The PDK used here is ASAP7 with modified .lib files: the timing, capacitance and power values were changed, while the .lef, .gds and wire RC files are unchanged. All results below are for the modified .lib, and differ from what the original PDK gives.

## src/rtl/riscv_regfile_mp_pkg.sv

```systemverilog
// Shared definitions for the multi-port register file: read-mode encodings
// and a small helper used when deciding whether a register index is hardwired.
package riscv_regfile_mp_pkg;

  localparam int RF_READ_COMB = 0;
  localparam int RF_READ_REG  = 1;

  function automatic logic is_zero_idx(input int unsigned zero_reg, input logic [31:0] idx);
    return (zero_reg != 0) && (idx == 32'd0);
  endfunction

endpackage

```

## src/rtl/riscv_regfile_rdmux.sv

```systemverilog
// Per-read-port selector: stored value, optionally overridden by a same-cycle
// write (highest write port wins), then forced to 0 for a hardwired x0.
module riscv_regfile_rdmux
  import riscv_regfile_mp_pkg::*;
#(
  parameter int WIDTH    = 32,
  parameter int AW       = 5,
  parameter int NWR      = 1,
  parameter int BYPASS   = 1,
  parameter int ZERO_REG = 1
) (
  input  logic [AW-1:0]        raddr,
  input  logic [WIDTH-1:0]     stored,
  input  logic [NWR-1:0]       we,
  input  logic [NWR*AW-1:0]    waddr,
  input  logic [NWR*WIDTH-1:0] wdata,
  output logic [WIDTH-1:0]     data
);

  logic             byp_hit;
  logic [WIDTH-1:0] byp_val;
  logic [31:0]      raddr_ext;

  assign raddr_ext = 32'(raddr);

  // Later ports overwrite earlier matches, giving the highest index priority.
  always_comb begin
    byp_hit = 1'b0;
    byp_val = '0;
    for (int i = 0; i < NWR; i++) begin
      if (we[i] && (waddr[i*AW +: AW] == raddr)) begin
        byp_hit = 1'b1;
        byp_val = wdata[i*WIDTH +: WIDTH];
      end
    end
  end

  always_comb begin
    data = stored;
    if ((BYPASS != 0) && byp_hit) data = byp_val;
    if (is_zero_idx(ZERO_REG, raddr_ext)) data = '0;
  end

endmodule

```

## src/rtl/riscv_regfile_mp.sv

```systemverilog
// Parametrised multi-port register file with optional hardwired x0,
// write-to-read bypass and either combinational or registered (stallable) reads.
module riscv_regfile_mp
  import riscv_regfile_mp_pkg::*;
#(
  parameter int WIDTH     = 32,
  parameter int NREGS     = 32,
  parameter int AW        = $clog2(NREGS),
  parameter int NRD       = 2,
  parameter int NWR       = 1,
  parameter int READ_MODE = RF_READ_COMB,
  parameter int BYPASS    = 1,
  parameter int ZERO_REG  = 1
) (
  input  logic                 clk,
  input  logic                 rst,
  input  logic [NWR-1:0]       we,
  input  logic [NWR*AW-1:0]    waddr,
  input  logic [NWR*WIDTH-1:0] wdata,
  input  logic                 rd_en,
  input  logic [NRD*AW-1:0]    raddr,
  output logic [NRD*WIDTH-1:0] rdata
);

  logic [WIDTH-1:0]     regs [NREGS];
  logic [NRD*WIDTH-1:0] rd_next;

  // Ports are applied in index order so the higher port wins on a collision.
  always_ff @(posedge clk or posedge rst) begin
    if (rst) begin
      for (int r = 0; r < NREGS; r++) regs[r] <= '0;
    end else begin
      for (int i = 0; i < NWR; i++) begin
        if (we[i] && !is_zero_idx(ZERO_REG, 32'(waddr[i*AW +: AW])))
          regs[waddr[i*AW +: AW]] <= wdata[i*WIDTH +: WIDTH];
      end
    end
  end

  for (genvar j = 0; j < NRD; j++) begin : g_rd
    riscv_regfile_rdmux #(
      .WIDTH    (WIDTH),
      .AW       (AW),
      .NWR      (NWR),
      .BYPASS   (BYPASS),
      .ZERO_REG (ZERO_REG)
    ) u_rdmux (
      .raddr  (raddr[j*AW +: AW]),
      .stored (regs[raddr[j*AW +: AW]]),
      .we     (we),
      .waddr  (waddr),
      .wdata  (wdata),
      .data   (rd_next[j*WIDTH +: WIDTH])
    );
  end

  if (READ_MODE == RF_READ_REG) begin : g_rd_reg
    // rd_en low is a pipeline stall: the captured operands are held.
    always_ff @(posedge clk or posedge rst) begin
      if (rst)        rdata <= '0;
      else if (rd_en) rdata <= rd_next;
    end
  end else begin : g_rd_comb
    logic unused_rd_en;
    assign unused_rd_en = rd_en;
    assign rdata = rd_next;
  end

endmodule

```

## config.mk

```make
export PLATFORM = asap7
export DESIGN_NAME = riscv_regfile_mp
export DESIGN_NICKNAME = d
export VERILOG_FILES = /design/src/rtl/riscv_regfile_mp_pkg.sv /design/src/rtl/riscv_regfile_rdmux.sv /design/src/rtl/riscv_regfile_mp.sv
export SDC_FILE = /design/constraint.sdc
export NUM_CORES = 2
export LEC_CHECK = 0
export BUFFER_PORTS_ARGS = -buffer_cell BUFx4_ASAP7_75t_R
export CORE_MARGIN = 0.5
export CORE_UTILIZATION = 35
export CORNER = TC
export CTS_BUF_LIST = BUFx8_ASAP7_75t_R
export CTS_CLUSTER_SIZE = 10
export DETAILED_ROUTE_END_ITERATION = 10
export PLACE_DENSITY = 0.49
export SLEW_MARGIN = 20
export SYNTH_ARGS = -nofsm -noshare
export SYNTH_HDL_FRONTEND = slang
export SYNTH_SLANG_ARGS = --single-unit
export TC_NLDM_LIB_FILES = /design/modified/asap7sc7p5t_AO_RVT_TT_nldm_211120.lib /design/modified/asap7sc7p5t_INVBUF_RVT_TT_nldm_220122.lib /design/modified/asap7sc7p5t_OA_RVT_TT_nldm_211120.lib /design/modified/asap7sc7p5t_SIMPLE_RVT_TT_nldm_211120.lib /design/modified/asap7sc7p5t_SEQ_RVT_TT_nldm_220123.lib
```

## constraint.sdc

```tcl
# times in ps, capacitances in fF
create_clock -name clk -period 3950 [get_ports clk]
set_input_delay 197.5 -clock clk [delete_from_list [all_inputs] [get_ports clk]]
set_output_delay 197.5 -clock clk [all_outputs]
set_load 1 [all_outputs]
```

## asap7_excerpts/config.mk

```make
# From asap7/config.mk (excerpt)
# The design's config.mk overrides what is set with ?=.
export DONT_USE_CELLS          = *x1p*_ASAP7* *xp*_ASAP7*
export DONT_USE_CELLS          += SDF* ICG*
export IO_PLACER_H             ?= M4
export IO_PLACER_V             ?= M5
export MIN_ROUTING_LAYER       ?= M2
export MIN_CLK_ROUTING_LAYER   ?= M4
export MAX_ROUTING_LAYER       ?= M7
```

## asap7_excerpts/tech.lef

```lef
# From asap7/lef/asap7_tech_1x_201209.lef (excerpt)
LAYER M2
  TYPE ROUTING ;
  DIRECTION HORIZONTAL ;
  WIDTH 0.018 ;
  PITCH 0.045 0.036 ;
END M2
LAYER M3
  TYPE ROUTING ;
  DIRECTION VERTICAL ;
  PITCH 0.036 ;
  WIDTH 0.018 ;
END M3
LAYER M4
  TYPE ROUTING ;
  DIRECTION HORIZONTAL ;
  PITCH 0.048 ;
  WIDTH 0.024 ;
END M4
LAYER M5
  TYPE ROUTING ;
  DIRECTION VERTICAL ;
  PITCH 0.048 ;
  WIDTH 0.024 ;
END M5
LAYER M6
  TYPE ROUTING ;
  DIRECTION HORIZONTAL ;
  PITCH 0.064 ;
  WIDTH 0.032 ;
END M6
LAYER M7
  TYPE ROUTING ;
  DIRECTION VERTICAL ;
  PITCH 0.064 ;
  WIDTH 0.032 ;
  TYPE ROUTING ;
  DIRECTION VERTICAL ;
END M7
# From asap7/lef/asap7sc7p5t_28_R_1x_220121a.lef (excerpt)
SITE asap7sc7p5t
  CLASS CORE ;
  SIZE 0.054 BY 0.270 ;
END asap7sc7p5t
```

## asap7_excerpts/setRC.tcl

```tcl
# From asap7/setRC.tcl (excerpt)
# kohm/um and fF/um, for estimates until the routed wires are extracted.
set_layer_rc -layer M2 -resistance 4.62311E-02 -capacitance 1.84542E-01
set_layer_rc -layer M3 -resistance 3.63251E-02 -capacitance 1.53955E-01
set_layer_rc -layer M4 -resistance 2.03083E-02 -capacitance 1.89434E-01
set_layer_rc -layer M5 -resistance 1.93005E-02 -capacitance 1.71593E-01
set_layer_rc -layer M6 -resistance 1.18619E-02 -capacitance 1.76146E-01
set_layer_rc -layer M7 -resistance 1.25311E-02 -capacitance 1.47030E-01
set_wire_rc -signal -resistance 3.23151E-02 -capacitance 1.73323E-01
set_wire_rc -clock -resistance 5.13971E-02 -capacitance 1.44549E-01
```

## asap7_excerpts/modified/cells.lib

```liberty
/* Modified .lib (not the original ASAP7 values) */
/* An excerpt, not the whole library; the values are the modified ones that the flow read. It holds,
   for a selection of cell families, the type with the most instances after synthesis. It also
   covers part of the worst setup path after synthesis. Delay tables are given for some arcs of that
   path, cut to the rows and columns near its slews and loads. Where several tables fit an arc's
   edges, the slowest sets its delay; tables that set no delay on this path are left out. Further
   tables are examples, with their first few index points only. Units and nominal conditions, the
   same in each file, are given once. Other cells, attributes and tables are omitted. */
/* /design/modified/asap7sc7p5t_AO_RVT_TT_nldm_211120.lib (modified) */
library (asap7sc7p5t_AO_RVT_TT_nldm_211120) {
  delay_model : table_lookup;
  capacitive_load_unit (1,ff);
  leakage_power_unit : "1pW";
  time_unit : "1ps";
  voltage_unit : "1V";
  input_threshold_pct_fall : 50;
  input_threshold_pct_rise : 50;
  nom_voltage : 0.7;
  output_threshold_pct_fall : 50;
  output_threshold_pct_rise : 50;
  slew_lower_threshold_pct_fall : 10;
  slew_lower_threshold_pct_rise : 10;
  slew_upper_threshold_pct_fall : 90;
  slew_upper_threshold_pct_rise : 90;
  lu_table_template (delay_template_7x7_x1) {
    variable_1 : input_net_transition;
    variable_2 : total_output_net_capacitance;
  }
  cell (AO21x1_ASAP7_75t_R) {
    area : 0.08748;
    leakage_power () {
      value : 154.093;
    }
    pin (Y) {
      direction : output;
      function : "(A1 * A2) + (B)";
    }
    pin (A1) {
      direction : input;
      capacitance : 0.644989;
      rise_capacitance : 0.644989;
      fall_capacitance : 0.635076;
    }
    pin (A2) {
      direction : input;
      capacitance : 0.661223;
      rise_capacitance : 0.661223;
      fall_capacitance : 0.660748;
    }
    pin (B) {
      direction : input;
      capacitance : 0.662055;
      rise_capacitance : 0.654832;
      fall_capacitance : 0.662055;
    }
  }
  cell (AO33x2_ASAP7_75t_R) {
    area : 0.1458;
    pin (Y) {
      direction : output;
      function : "(A1 * A2 * A3) + (B1 * B2 * B3)";
      timing () {
        related_pin : "B1";
        timing_sense : positive_unate;
        timing_type : combinational;
        when : "(A1 * A2 * !A3 * B2 * B3)";
        cell_fall (delay_template_7x7_x1) {
          index_1 ("5, 10");
          index_2 ("1.44, 2.88");
          values ( \
            "35.2341, 39.1193", \
            "36.4698, 40.3355" \
          );
        }
      }
    }
    pin (A1) {
      direction : input;
      capacitance : 0.571517;
      rise_capacitance : 0.565858;
      fall_capacitance : 0.571517;
    }
    pin (A2) {
      direction : input;
      capacitance : 0.497601;
      rise_capacitance : 0.497601;
      fall_capacitance : 0.494194;
    }
    pin (A3) {
      direction : input;
      capacitance : 0.536111;
      rise_capacitance : 0.536111;
      fall_capacitance : 0.532138;
    }
    pin (B1) {
      direction : input;
      capacitance : 0.609517;
      rise_capacitance : 0.609089;
      fall_capacitance : 0.609517;
    }
    pin (B2) {
      direction : input;
      capacitance : 0.54275;
      rise_capacitance : 0.54275;
      fall_capacitance : 0.534534;
    }
    pin (B3) {
      direction : input;
      capacitance : 0.567279;
      rise_capacitance : 0.567279;
      fall_capacitance : 0.558272;
    }
  }
}
/* /design/modified/asap7sc7p5t_INVBUF_RVT_TT_nldm_220122.lib (modified) */
library (asap7sc7p5t_INVBUF_RVT_TT_nldm_211120) {
  lu_table_template (delay_template_7x7_x1) {
    variable_1 : input_net_transition;
    variable_2 : total_output_net_capacitance;
  }
  cell (BUFx2_ASAP7_75t_R) {
    area : 0.0729;
    leakage_power () {
      value : 174.625;
    }
    pin (Y) {
      direction : output;
      function : "A";
    }
    pin (A) {
      direction : input;
      capacitance : 0.438109;
      rise_capacitance : 0.438109;
      fall_capacitance : 0.438069;
    }
  }
  cell (BUFx3_ASAP7_75t_R) {
    area : 0.08748;
    pin (Y) {
      direction : output;
      function : "A";
      timing () {
        related_pin : "A";
        timing_sense : positive_unate;
        timing_type : combinational;
        cell_rise (delay_template_7x7_x1) {
          index_1 ("5, 10");
          index_2 ("2.88, 5.76, 11.52");
          values ( \
            "17.3881, 21.525, 29.2434", \
            "19.113, 23.2474, 30.9745" \
          );
        }
      }
    }
    pin (A) {
      direction : input;
      capacitance : 0.516264;
      rise_capacitance : 0.516264;
      fall_capacitance : 0.516244;
    }
  }
  cell (INVx1_ASAP7_75t_R) {
    area : 0.04374;
    leakage_power () {
      value : 80.8309;
    }
    pin (Y) {
      direction : output;
      function : "!A";
      timing () {
        related_pin : "A";
        timing_sense : negative_unate;
        timing_type : combinational;
        cell_rise (delay_template_7x7_x1) {
          index_1 ("5, 10");
          index_2 ("0.72, 1.44, 2.88");
          values ( \
            "9.32465, 13.2857, 21.0269", \
            "11.7441, 15.6815, 23.3724" \
          );
        }
      }
    }
    pin (A) {
      direction : input;
      capacitance : 0.588932;
      rise_capacitance : 0.588932;
      fall_capacitance : 0.588665;
    }
  }
}
/* /design/modified/asap7sc7p5t_OA_RVT_TT_nldm_211120.lib (modified) */
library (asap7sc7p5t_OA_RVT_TT_nldm_211120) {
  lu_table_template (delay_template_7x7_x1) {
    variable_1 : input_net_transition;
    variable_2 : total_output_net_capacitance;
  }
  power_lut_template (power_template_7x7_x1) {
    variable_1 : input_transition_time;
    variable_2 : total_output_net_capacitance;
  }
  cell (OA211x2_ASAP7_75t_R) {
    area : 0.11664;
    pin (Y) {
      direction : output;
      function : "(A1 * B * C) + (A2 * B * C)";
      timing () {
        related_pin : "C";
        timing_sense : positive_unate;
        timing_type : combinational;
        when : "(A1 * A2 * B)";
        cell_fall (delay_template_7x7_x1) {
          index_1 ("5, 10, 20");
          index_2 ("1.44, 2.88");
          values ( \
            "49.2177, 54.6107", \
            "51.4017, 56.8261", \
            "55.9983, 61.4169" \
          );
        }
      }
    }
    pin (A1) {
      direction : input;
      capacitance : 0.458806;
      rise_capacitance : 0.454136;
      fall_capacitance : 0.458806;
    }
    pin (A2) {
      direction : input;
      capacitance : 0.485894;
      rise_capacitance : 0.485652;
      fall_capacitance : 0.485894;
    }
    pin (B) {
      direction : input;
      capacitance : 0.370183;
      rise_capacitance : 0.370183;
      fall_capacitance : 0.364296;
    }
    pin (C) {
      direction : input;
      capacitance : 0.380187;
      rise_capacitance : 0.380187;
      fall_capacitance : 0.372105;
    }
  }
  cell (OA21x2_ASAP7_75t_R) {
    area : 0.10206;
    leakage_power () {
      value : 245.394;
    }
    pin (Y) {
      direction : output;
      function : "(A1 * B) + (A2 * B)";
      internal_power () {
        related_pin : "B";
        when : "(!A1 * A2)";
        rise_power (power_template_7x7_x1) {
          index_1 ("5, 10");
          index_2 ("1.44, 2.88");
          values ( \
            "0.118426, 0.124149", \
            "0.115901, 0.121452" \
          );
        }
      }
    }
    pin (A1) {
      direction : input;
      capacitance : 0.521403;
      rise_capacitance : 0.514316;
      fall_capacitance : 0.521403;
    }
    pin (A2) {
      direction : input;
      capacitance : 0.549798;
      rise_capacitance : 0.548889;
      fall_capacitance : 0.549798;
    }
    pin (B) {
      direction : input;
      capacitance : 0.538295;
      rise_capacitance : 0.538295;
      fall_capacitance : 0.531204;
    }
  }
}
/* /design/modified/asap7sc7p5t_SIMPLE_RVT_TT_nldm_211120.lib (modified) */
library (asap7sc7p5t_SIMPLE_RVT_TT_nldm_211120) {
  lu_table_template (delay_template_7x7_x1) {
    variable_1 : input_net_transition;
    variable_2 : total_output_net_capacitance;
  }
  power_lut_template (power_template_7x7_x1) {
    variable_1 : input_transition_time;
    variable_2 : total_output_net_capacitance;
  }
  cell (AND2x2_ASAP7_75t_R) {
    area : 0.08748;
    leakage_power () {
      value : 271.113;
    }
    pin (Y) {
      direction : output;
      function : "(A * B)";
      timing () {
        related_pin : "A";
        timing_sense : positive_unate;
        timing_type : combinational;
        cell_rise (delay_template_7x7_x1) {
          index_1 ("5, 10");
          index_2 ("1.44, 2.88, 5.76");
          values ( \
            "18.6405, 22.0778, 28.0498", \
            "19.8025, 23.2294, 29.2244" \
          );
        }
      }
    }
    pin (A) {
      direction : input;
      capacitance : 0.405994;
      rise_capacitance : 0.405994;
      fall_capacitance : 0.394887;
    }
    pin (B) {
      direction : input;
      capacitance : 0.44211;
      rise_capacitance : 0.441861;
      fall_capacitance : 0.44211;
    }
  }
  cell (NAND2x1_ASAP7_75t_R) {
    area : 0.08748;
    leakage_power () {
      value : 124.08;
    }
    pin (Y) {
      direction : output;
      function : "(!A) + (!B)";
      timing () {
        related_pin : "B";
        timing_sense : negative_unate;
        timing_type : combinational;
        cell_fall (delay_template_7x7_x1) {
          index_1 ("10, 20");
          index_2 ("0.72, 1.44");
          values ( \
            "7.24792, 9.1443", \
            "9.09206, 11.6668" \
          );
        }
      }
      internal_power () {
        related_pin : "B";
        rise_power (power_template_7x7_x1) {
          index_1 ("5, 10");
          index_2 ("0.72, 1.44, 2.88");
          values ( \
            "0.1842, 0.191528, 0.197462", \
            "0.176954, 0.182695, 0.189335" \
          );
        }
      }
    }
    pin (A) {
      direction : input;
      capacitance : 1.00008;
      rise_capacitance : 1.00008;
      fall_capacitance : 0.963511;
    }
    pin (B) {
      direction : input;
      capacitance : 1.00023;
      rise_capacitance : 0.998731;
      fall_capacitance : 1.00023;
    }
  }
  cell (NOR2x1_ASAP7_75t_R) {
    area : 0.08748;
    leakage_power () {
      value : 93.5516;
    }
    pin (Y) {
      direction : output;
      function : "(!A * !B)";
      timing () {
        related_pin : "A";
        timing_sense : negative_unate;
        timing_type : combinational;
        cell_rise (delay_template_7x7_x1) {
          index_1 ("5, 10, 20");
          index_2 ("0.72, 1.44");
          values ( \
            "8.45149, 11.0064", \
            "9.82071, 12.3957", \
            "11.9946, 14.86" \
          );
        }
      }
    }
    pin (A) {
      direction : input;
      capacitance : 0.871183;
      rise_capacitance : 0.838456;
      fall_capacitance : 0.871183;
    }
    pin (B) {
      direction : input;
      capacitance : 0.884947;
      rise_capacitance : 0.884947;
      fall_capacitance : 0.882798;
    }
  }
  cell (OR3x1_ASAP7_75t_R) {
    area : 0.08748;
    leakage_power () {
      value : 145.216;
    }
    pin (Y) {
      direction : output;
      function : "(A) + (B) + (C)";
      timing () {
        related_pin : "B";
        timing_sense : positive_unate;
        timing_type : combinational;
        cell_fall (delay_template_7x7_x1) {
          index_1 ("10, 20, 40");
          index_2 ("0.72, 1.44");
          values ( \
            "23.1422, 26.0465", \
            "25.0825, 27.9881", \
            "28.7116, 31.6525" \
          );
        }
      }
    }
    pin (A) {
      direction : input;
      capacitance : 0.573764;
      rise_capacitance : 0.573764;
      fall_capacitance : 0.57173;
    }
    pin (B) {
      direction : input;
      capacitance : 0.53647;
      rise_capacitance : 0.525491;
      fall_capacitance : 0.53647;
    }
    pin (C) {
      direction : input;
      capacitance : 0.536748;
      rise_capacitance : 0.524744;
      fall_capacitance : 0.536748;
    }
  }
  cell (TIEHIx1_ASAP7_75t_R) {
    area : 0.04374;
    leakage_power () {
      value : 0.868065;
    }
    pin (H) {
      direction : output;
      function : "1";
    }
  }
  cell (XOR2x2_ASAP7_75t_R) {
    area : 0.16038;
    leakage_power () {
      value : 220.151;
    }
    pin (Y) {
      direction : output;
      function : "(A * !B) + (!A * B)";
      timing () {
        related_pin : "A";
        timing_sense : positive_unate;
        timing_type : combinational;
        when : "!B";
        cell_rise (delay_template_7x7_x1) {
          index_1 ("5, 10");
          index_2 ("1.44, 2.88");
          values ( \
            "19.7097, 23.0524", \
            "20.7419, 24.0823" \
          );
        }
      }
    }
    pin (A) {
      direction : input;
      capacitance : 0.84717;
      rise_capacitance : 0.772015;
      fall_capacitance : 0.84717;
    }
    pin (B) {
      direction : input;
      capacitance : 0.894269;
      rise_capacitance : 0.894269;
      fall_capacitance : 0.88719;
    }
  }
}
/* /design/modified/asap7sc7p5t_SEQ_RVT_TT_nldm_220123.lib (modified) */
library (asap7sc7p5t_SEQ_RVT_TT_nldm_220123) {
  lu_table_template (delay_template_7x7) {
    variable_1 : input_net_transition;
    variable_2 : total_output_net_capacitance;
  }
  power_lut_template (passive_power_template_7x1) {
    variable_1 : input_transition_time;
  }
  cell (DFFASRHQNx1_ASAP7_75t_R) {
    area : 0.37908;
    leakage_power () {
      value : 386.664;
    }
    pin (QN) {
      direction : output;
      function : "IQN";
      timing () {
        related_pin : "CLK";
        timing_sense : non_unate;
        timing_type : rising_edge;
        cell_rise (delay_template_7x7) {
          index_1 ("5, 10");
          index_2 ("0.72, 1.44, 2.88");
          values ( \
            "64.1075, 70.5907, 81.252", \
            "66.2634, 72.7445, 83.413" \
          );
        }
      }
    }
    pin (CLK) {
      direction : input;
      capacitance : 0.444383;
      rise_capacitance : 0.444383;
      fall_capacitance : 0.442652;
      internal_power () {
        when : "(!D * !RESETN * !SETN * !QN)";
        rise_power (passive_power_template_7x1) {
          index_1 ("5, 10");
          values ( \
            "0.331097, 0.327494" \
          );
        }
      }
    }
    pin (D) {
      direction : input;
      capacitance : 0.539212;
      rise_capacitance : 0.539212;
      fall_capacitance : 0.536405;
    }
    pin (RESETN) {
      direction : input;
      capacitance : 0.710198;
      rise_capacitance : 0.710198;
      fall_capacitance : 0.707831;
    }
    pin (SETN) {
      direction : input;
      capacitance : 1.03627;
      rise_capacitance : 1.03415;
      fall_capacitance : 1.03627;
    }
    ff (IQN,IQNN) {
      clear : "!SETN";
      clocked_on : "CLK";
      next_state : "!D";
      preset : "!RESETN";
    }
  }
}
```

Results with the modified .lib:
# ---- Use of the excerpt's cells after synthesis
# cell count area_um2
set synth_cell_usage {}
lappend synth_cell_usage {NAND2x1 1236 108.125}
lappend synth_cell_usage {OA21x2 1145 116.859}
lappend synth_cell_usage {DFFASRHQNx1 992 376.047}
lappend synth_cell_usage {AO21x1 781 68.322}
lappend synth_cell_usage {BUFx2 626 45.635}
lappend synth_cell_usage {OA211x2 616 71.850}
lappend synth_cell_usage {INVx1 530 23.182}
lappend synth_cell_usage {AND2x2 252 22.045}
lappend synth_cell_usage {OR3x1 144 12.597}
lappend synth_cell_usage {BUFx3 76 6.648}
lappend synth_cell_usage {NOR2x1 33 2.887}
lappend synth_cell_usage {AO33x2 7 1.021}
lappend synth_cell_usage {XOR2x2 6 0.962}
lappend synth_cell_usage {TIEHIx1 1 0.044}
lappend synth_cell_usage {{types not in the excerpt (29)} 556 74.373}
lappend synth_cell_usage {{all cells} 7001 930.598}

# ---- Cell delays on the worst setup path before layout
# Ideal clock, no wire load.
dict set report synth_path_start {
  path_kind {input to output}
  port_arrival_ps 197.5
}
# cell pins edges input_transition_ps output_load_fF arc_delay_ps out_arrival_ps
set synth_arcs {}
lappend synth_arcs {BUFx3 {A -> Y} {rise -> rise} 0.0 3.35 16.3 213.8}
lappend synth_arcs {BUFx6f {A -> Y} {rise -> rise} 13.9 10.91 23.4 237.3}
lappend synth_arcs {BUFx12f {A -> Y} {rise -> rise} 19.9 6.73 20.2 257.5}
lappend synth_arcs {NAND2x1 {B -> Y} {rise -> fall} 10.1 0.37 6.4 263.8}
lappend synth_arcs {OA211x2 {C -> Y} {fall -> fall} 9.8 0.54 47.9 311.7}
lappend synth_arcs {OR3x1 {B -> Y} {fall -> fall} 16.6 0.61 24.0 335.7}
lappend synth_arcs {AO33x2 {B1 -> Y} {fall -> fall} 9.3 0.54 33.9 369.5}
lappend synth_arcs {OR4x1 {B -> Y} {fall -> fall} 11.5 0.36 27.3 396.8}
lappend synth_arcs {OA211x2 {B -> Y} {fall -> fall} 9.4 0.44 45.0 441.8}
lappend synth_arcs {BUFx2 {A -> Y} {fall -> fall} 16.2 1.00 21.1 462.9}
dict set report synth_path_end {
  arrival_time_ps 462.9
  required_time_ps 3752.5
  slack_ps 3289.6
}

Results with the modified .lib:
==> impl_metrics.py <==
metrics = {
    "layout": {
        "nNetsFinal": 7752,
        "reg.largest.list": "regs (992)",
        "largest_register_ffs": 992,
        "diodes": 0,
        "final_cell_mix": "NAND2x1, OA21x2, DFFASRHQNx1, TIEHIx1, AO21x1",
        "syn_to_final_growth_pct": 7.46,
        "final_common_cell": "NAND2x1",
        "drive_gt1_frac": 0.338,
        "max_flop_register": "regs",
    },
    "clock_network": {
        "cts_setup_buffers": 0,
        "cts.sinks": 992,
        "cts_resized": 0,
        "cts_made_buffers": 156,
        "cts_buffer_depth": 3,
        "cts_hold_buf": 0,
        "cts-root-buf": "BUFx8",
        "clk_latency_ps": 106,
        "clk_pin_slew_ps": 12,
        "cts_tree": "done",
        "ctsHtreeMaxLevel": 4,
    },
    "synth": {
        "ys_seq_area_frac": 0.404,
        "ys_async_sr_fraction": 1.00,
        "synth.distinct_cells": 43,
        "synthCells": 7001,
        "ys_warn_count": 1,
        "synth_ff_type": "DFFASRHQNx1",
        "syn_area_per_cell_um2": 0.133,
        "ys_ff_latch": 992,
        "netlist_area_um2": 931,
    },
    "die": {
        "initial_utilization": 0.352,
        "core-area_um2": 2640,
        "die_w_um": 52.6,
        "io_pins": 115,
        "rows": 190,
        "die-area_um2": 2760,
        "die_y_um": 52.6,
    },
    "timing": {
        "final.setup.worst_slack_ps": 2941,
        "grt_setup_unrepaired": "no",
        "min_period_ps": 1009,
        "fin_crit_sh": 0.255,
        "skew_ps": 0,
        "hold_viol_final": 0,
        "max_freq_mhz": 991,
        "drv_slew": 0,
        "worst_pin_slew_ps": 279,
        "setup_violations": 0,
        "max-slew-margin-rel": 0.128,
        "fin_tns_setup_ps": 0,
    },
    "drt": {
        "drc_errors": 0,
        "drt-total-wl_um": 37900,
        "antenna_left": 0,
        "routed-wl-m4_um": 5160,
        "vias": 79600,
        "wl_m3_um": 18100,
        "viasPerCell": 9.50,
        "dr.pass1.iters": 6,
        "avgRoutedWirePerCell_um": 4.52,
        "drt_iter0_drc": 2283,
        "wl_m2_um": 13600,
    },
    "power": {
        "power.share.sequential": 0.479,
        "clockPowerShare": 0.242,
        "p_per_area_nw_per_um2": 1030,
        "internal_power_mw": 0.714,
        "vdd_drop_max_mv": 0.290,
        "leakagePower_nw": 956,
        "p_switching_mw": 0.314,
        "power_frac_comb": 0.279,
        "finalPower_mw": 1.03,
        "sw_frac_of_total": 0.305,
    },
    "critical_path": {
        "slowest_stage": "OA211x2",
        "cp-end-kind": "output pin",
        "cp_cell_sequence": "BUFx12 -> BUFx6f -> BUFx16f -> BUFx6f -> OA211x2 -> OR3x1 -> OA211x2 -> AO32x1 -> OA21x2 -> BUFx4",
        "ff2ff_path_depth": 3,
        "crit_family": "compound AO/OA/AOI/OAI gates",
        "critPathMaxFanout": 70,
        "criticalPathCategory": "in2out",
        "r2r_slack_ps": 3768,
        "reg2reg_from": "regs[347]",
        "cp_num_buf_inv": 5,
        "critPathLaunchType": "input pin",
        "max_stage_delay_ps": 95,
        "cp.required_ps": 3753,
        "cp_data_arrival_time_ps": 811,
        "r2r-end": "regs[347]",
    },
    "flow_run": {
        "maxCapViolCount": 0,
    },
    "global_routing": {
        "grt_start_max_net_pins": 96,
        "grt-ovfl-total": 0,
        "grt_pass1_wl_um": 50000,
        "grt_pass1_vias": 63100,
        "grt_use_total": 0.158,
    },
    "worst_hold_path": {
        "hold_depth": 2,
        "hp-start": "regs[944]",
        "hold_end": "regs[944]",
        "hold_path_class": "reg2reg",
    },
    "status": {
        "status": "completed",
    },
    "placement": {
        "place_hpwl_um": 21000,
        "gp_congestion": 0.586,
        "dp_slack_ps": 2989,
        "port_buffers": 113,
    },
}
worst max-delay path by stage:
| stage | to | depth (start not counted) | from | slack (ps) |
|---|---|---|---|---|
| global placement | rdata[45] | 10 | raddr[5] | 2986 |
| global route | rdata[45] | 10 | raddr[5] | 2950 |
| detailed placement | rdata[45] | 10 | raddr[5] | 2989 |
| finish | rdata[42] | 10 | raddr[5] | 2941 |
| floorplan | regs[0] | 1 | rst | 167 |
| CTS | rdata[45] | 10 | raddr[5] | 2986 |
synthesized netlist by cell type, types with 28 or more instances:
cell type	instances	share of area
NAND2x1	1236	0.12
OA21x2	1145	0.13
DFFASRHQNx1	992	0.40
AO21x1	781	0.073
BUFx2	626	0.049
OA211x2	616	0.077
INVx1	530	0.025
AND2x2	252	0.024
OR3x1	144	0.014
AO221x1	109	0.017
BUFx3	76	0.0071
AND3x1	65	0.0061
NOR2x1	33	0.0031
OAI21x1	30	0.0038
OR4x1	30	0.0033
OR5x1	30	0.0038
AO22x1	29	0.0041
AO32x1	29	0.0036
AOI22x1	28	0.0044
power by group through the flow:
| stage | registers, mW | logic (mW) | clock network (mW) |
|---|---|---|---|
| final | 0.493 | 0.287 | 0.249 |
| after CTS | 0.493 | 0.283 | 0.249 |
| after floorplan | 0.522 | 0.243 | 0 |
| after global routing | 0.497 | 0.300 | 0.261 |
| after global placement | 0.499 | 0.280 | 0 |
| after detailed placement | 0.499 | 0.281 | 0 |
worst min-delay path, cell delays in order, from the launching register on:
cell         delay [ps]
DFFASRHQNx1          71
NAND2x1              10
OA21x2               21
cells by family after synthesis:
kind of cell	synth area share
AND/OR/NAND/NOR	0.173
AO/OA/AOI/OAI	0.332
flip-flops	0.404
other	0.0000470
XOR/XNOR	0.00138
buffers and inverters	0.0891
final cells by class:
class	instances	area, um^2
Fill cell	13300	1640
Multi-Input combinational cell	4729	472
Sequential cell	992	376
Tie cell	992	43.4
Clock buffer	191	33.4
Timing Repair Buffer	296	31.7
Inverter	534	23.8
Tap cell	572	16.7
Clock inverter	71	3.35
per-stage QoR:
step,util,instances,instance area [um^2],hold slack [ps]
2_1_floorplan,-,7992,974,84.2
3_3_place_gp,0.363,8101,960,86.6
3_5_place_dp,0.364,8106,961,85.8
4_1_cts,0.378,8368,998,86.3
5_1_grt,0.378,8377,1000,88.0
6_report,0.378,8377,1000,85.9
per-layer routing:
metal	share of wire	vias up	track usage
M7	0	-	0
M6	0.00042	0	0.000471
M5	0.026	12	0.0282
M4	0.14	641	0.0558
M3	0.48	6843	0.319
M2	0.36	47400	0.372
M1	-	24700	-
No activity file was read; power rests on OpenSTA's default activity.
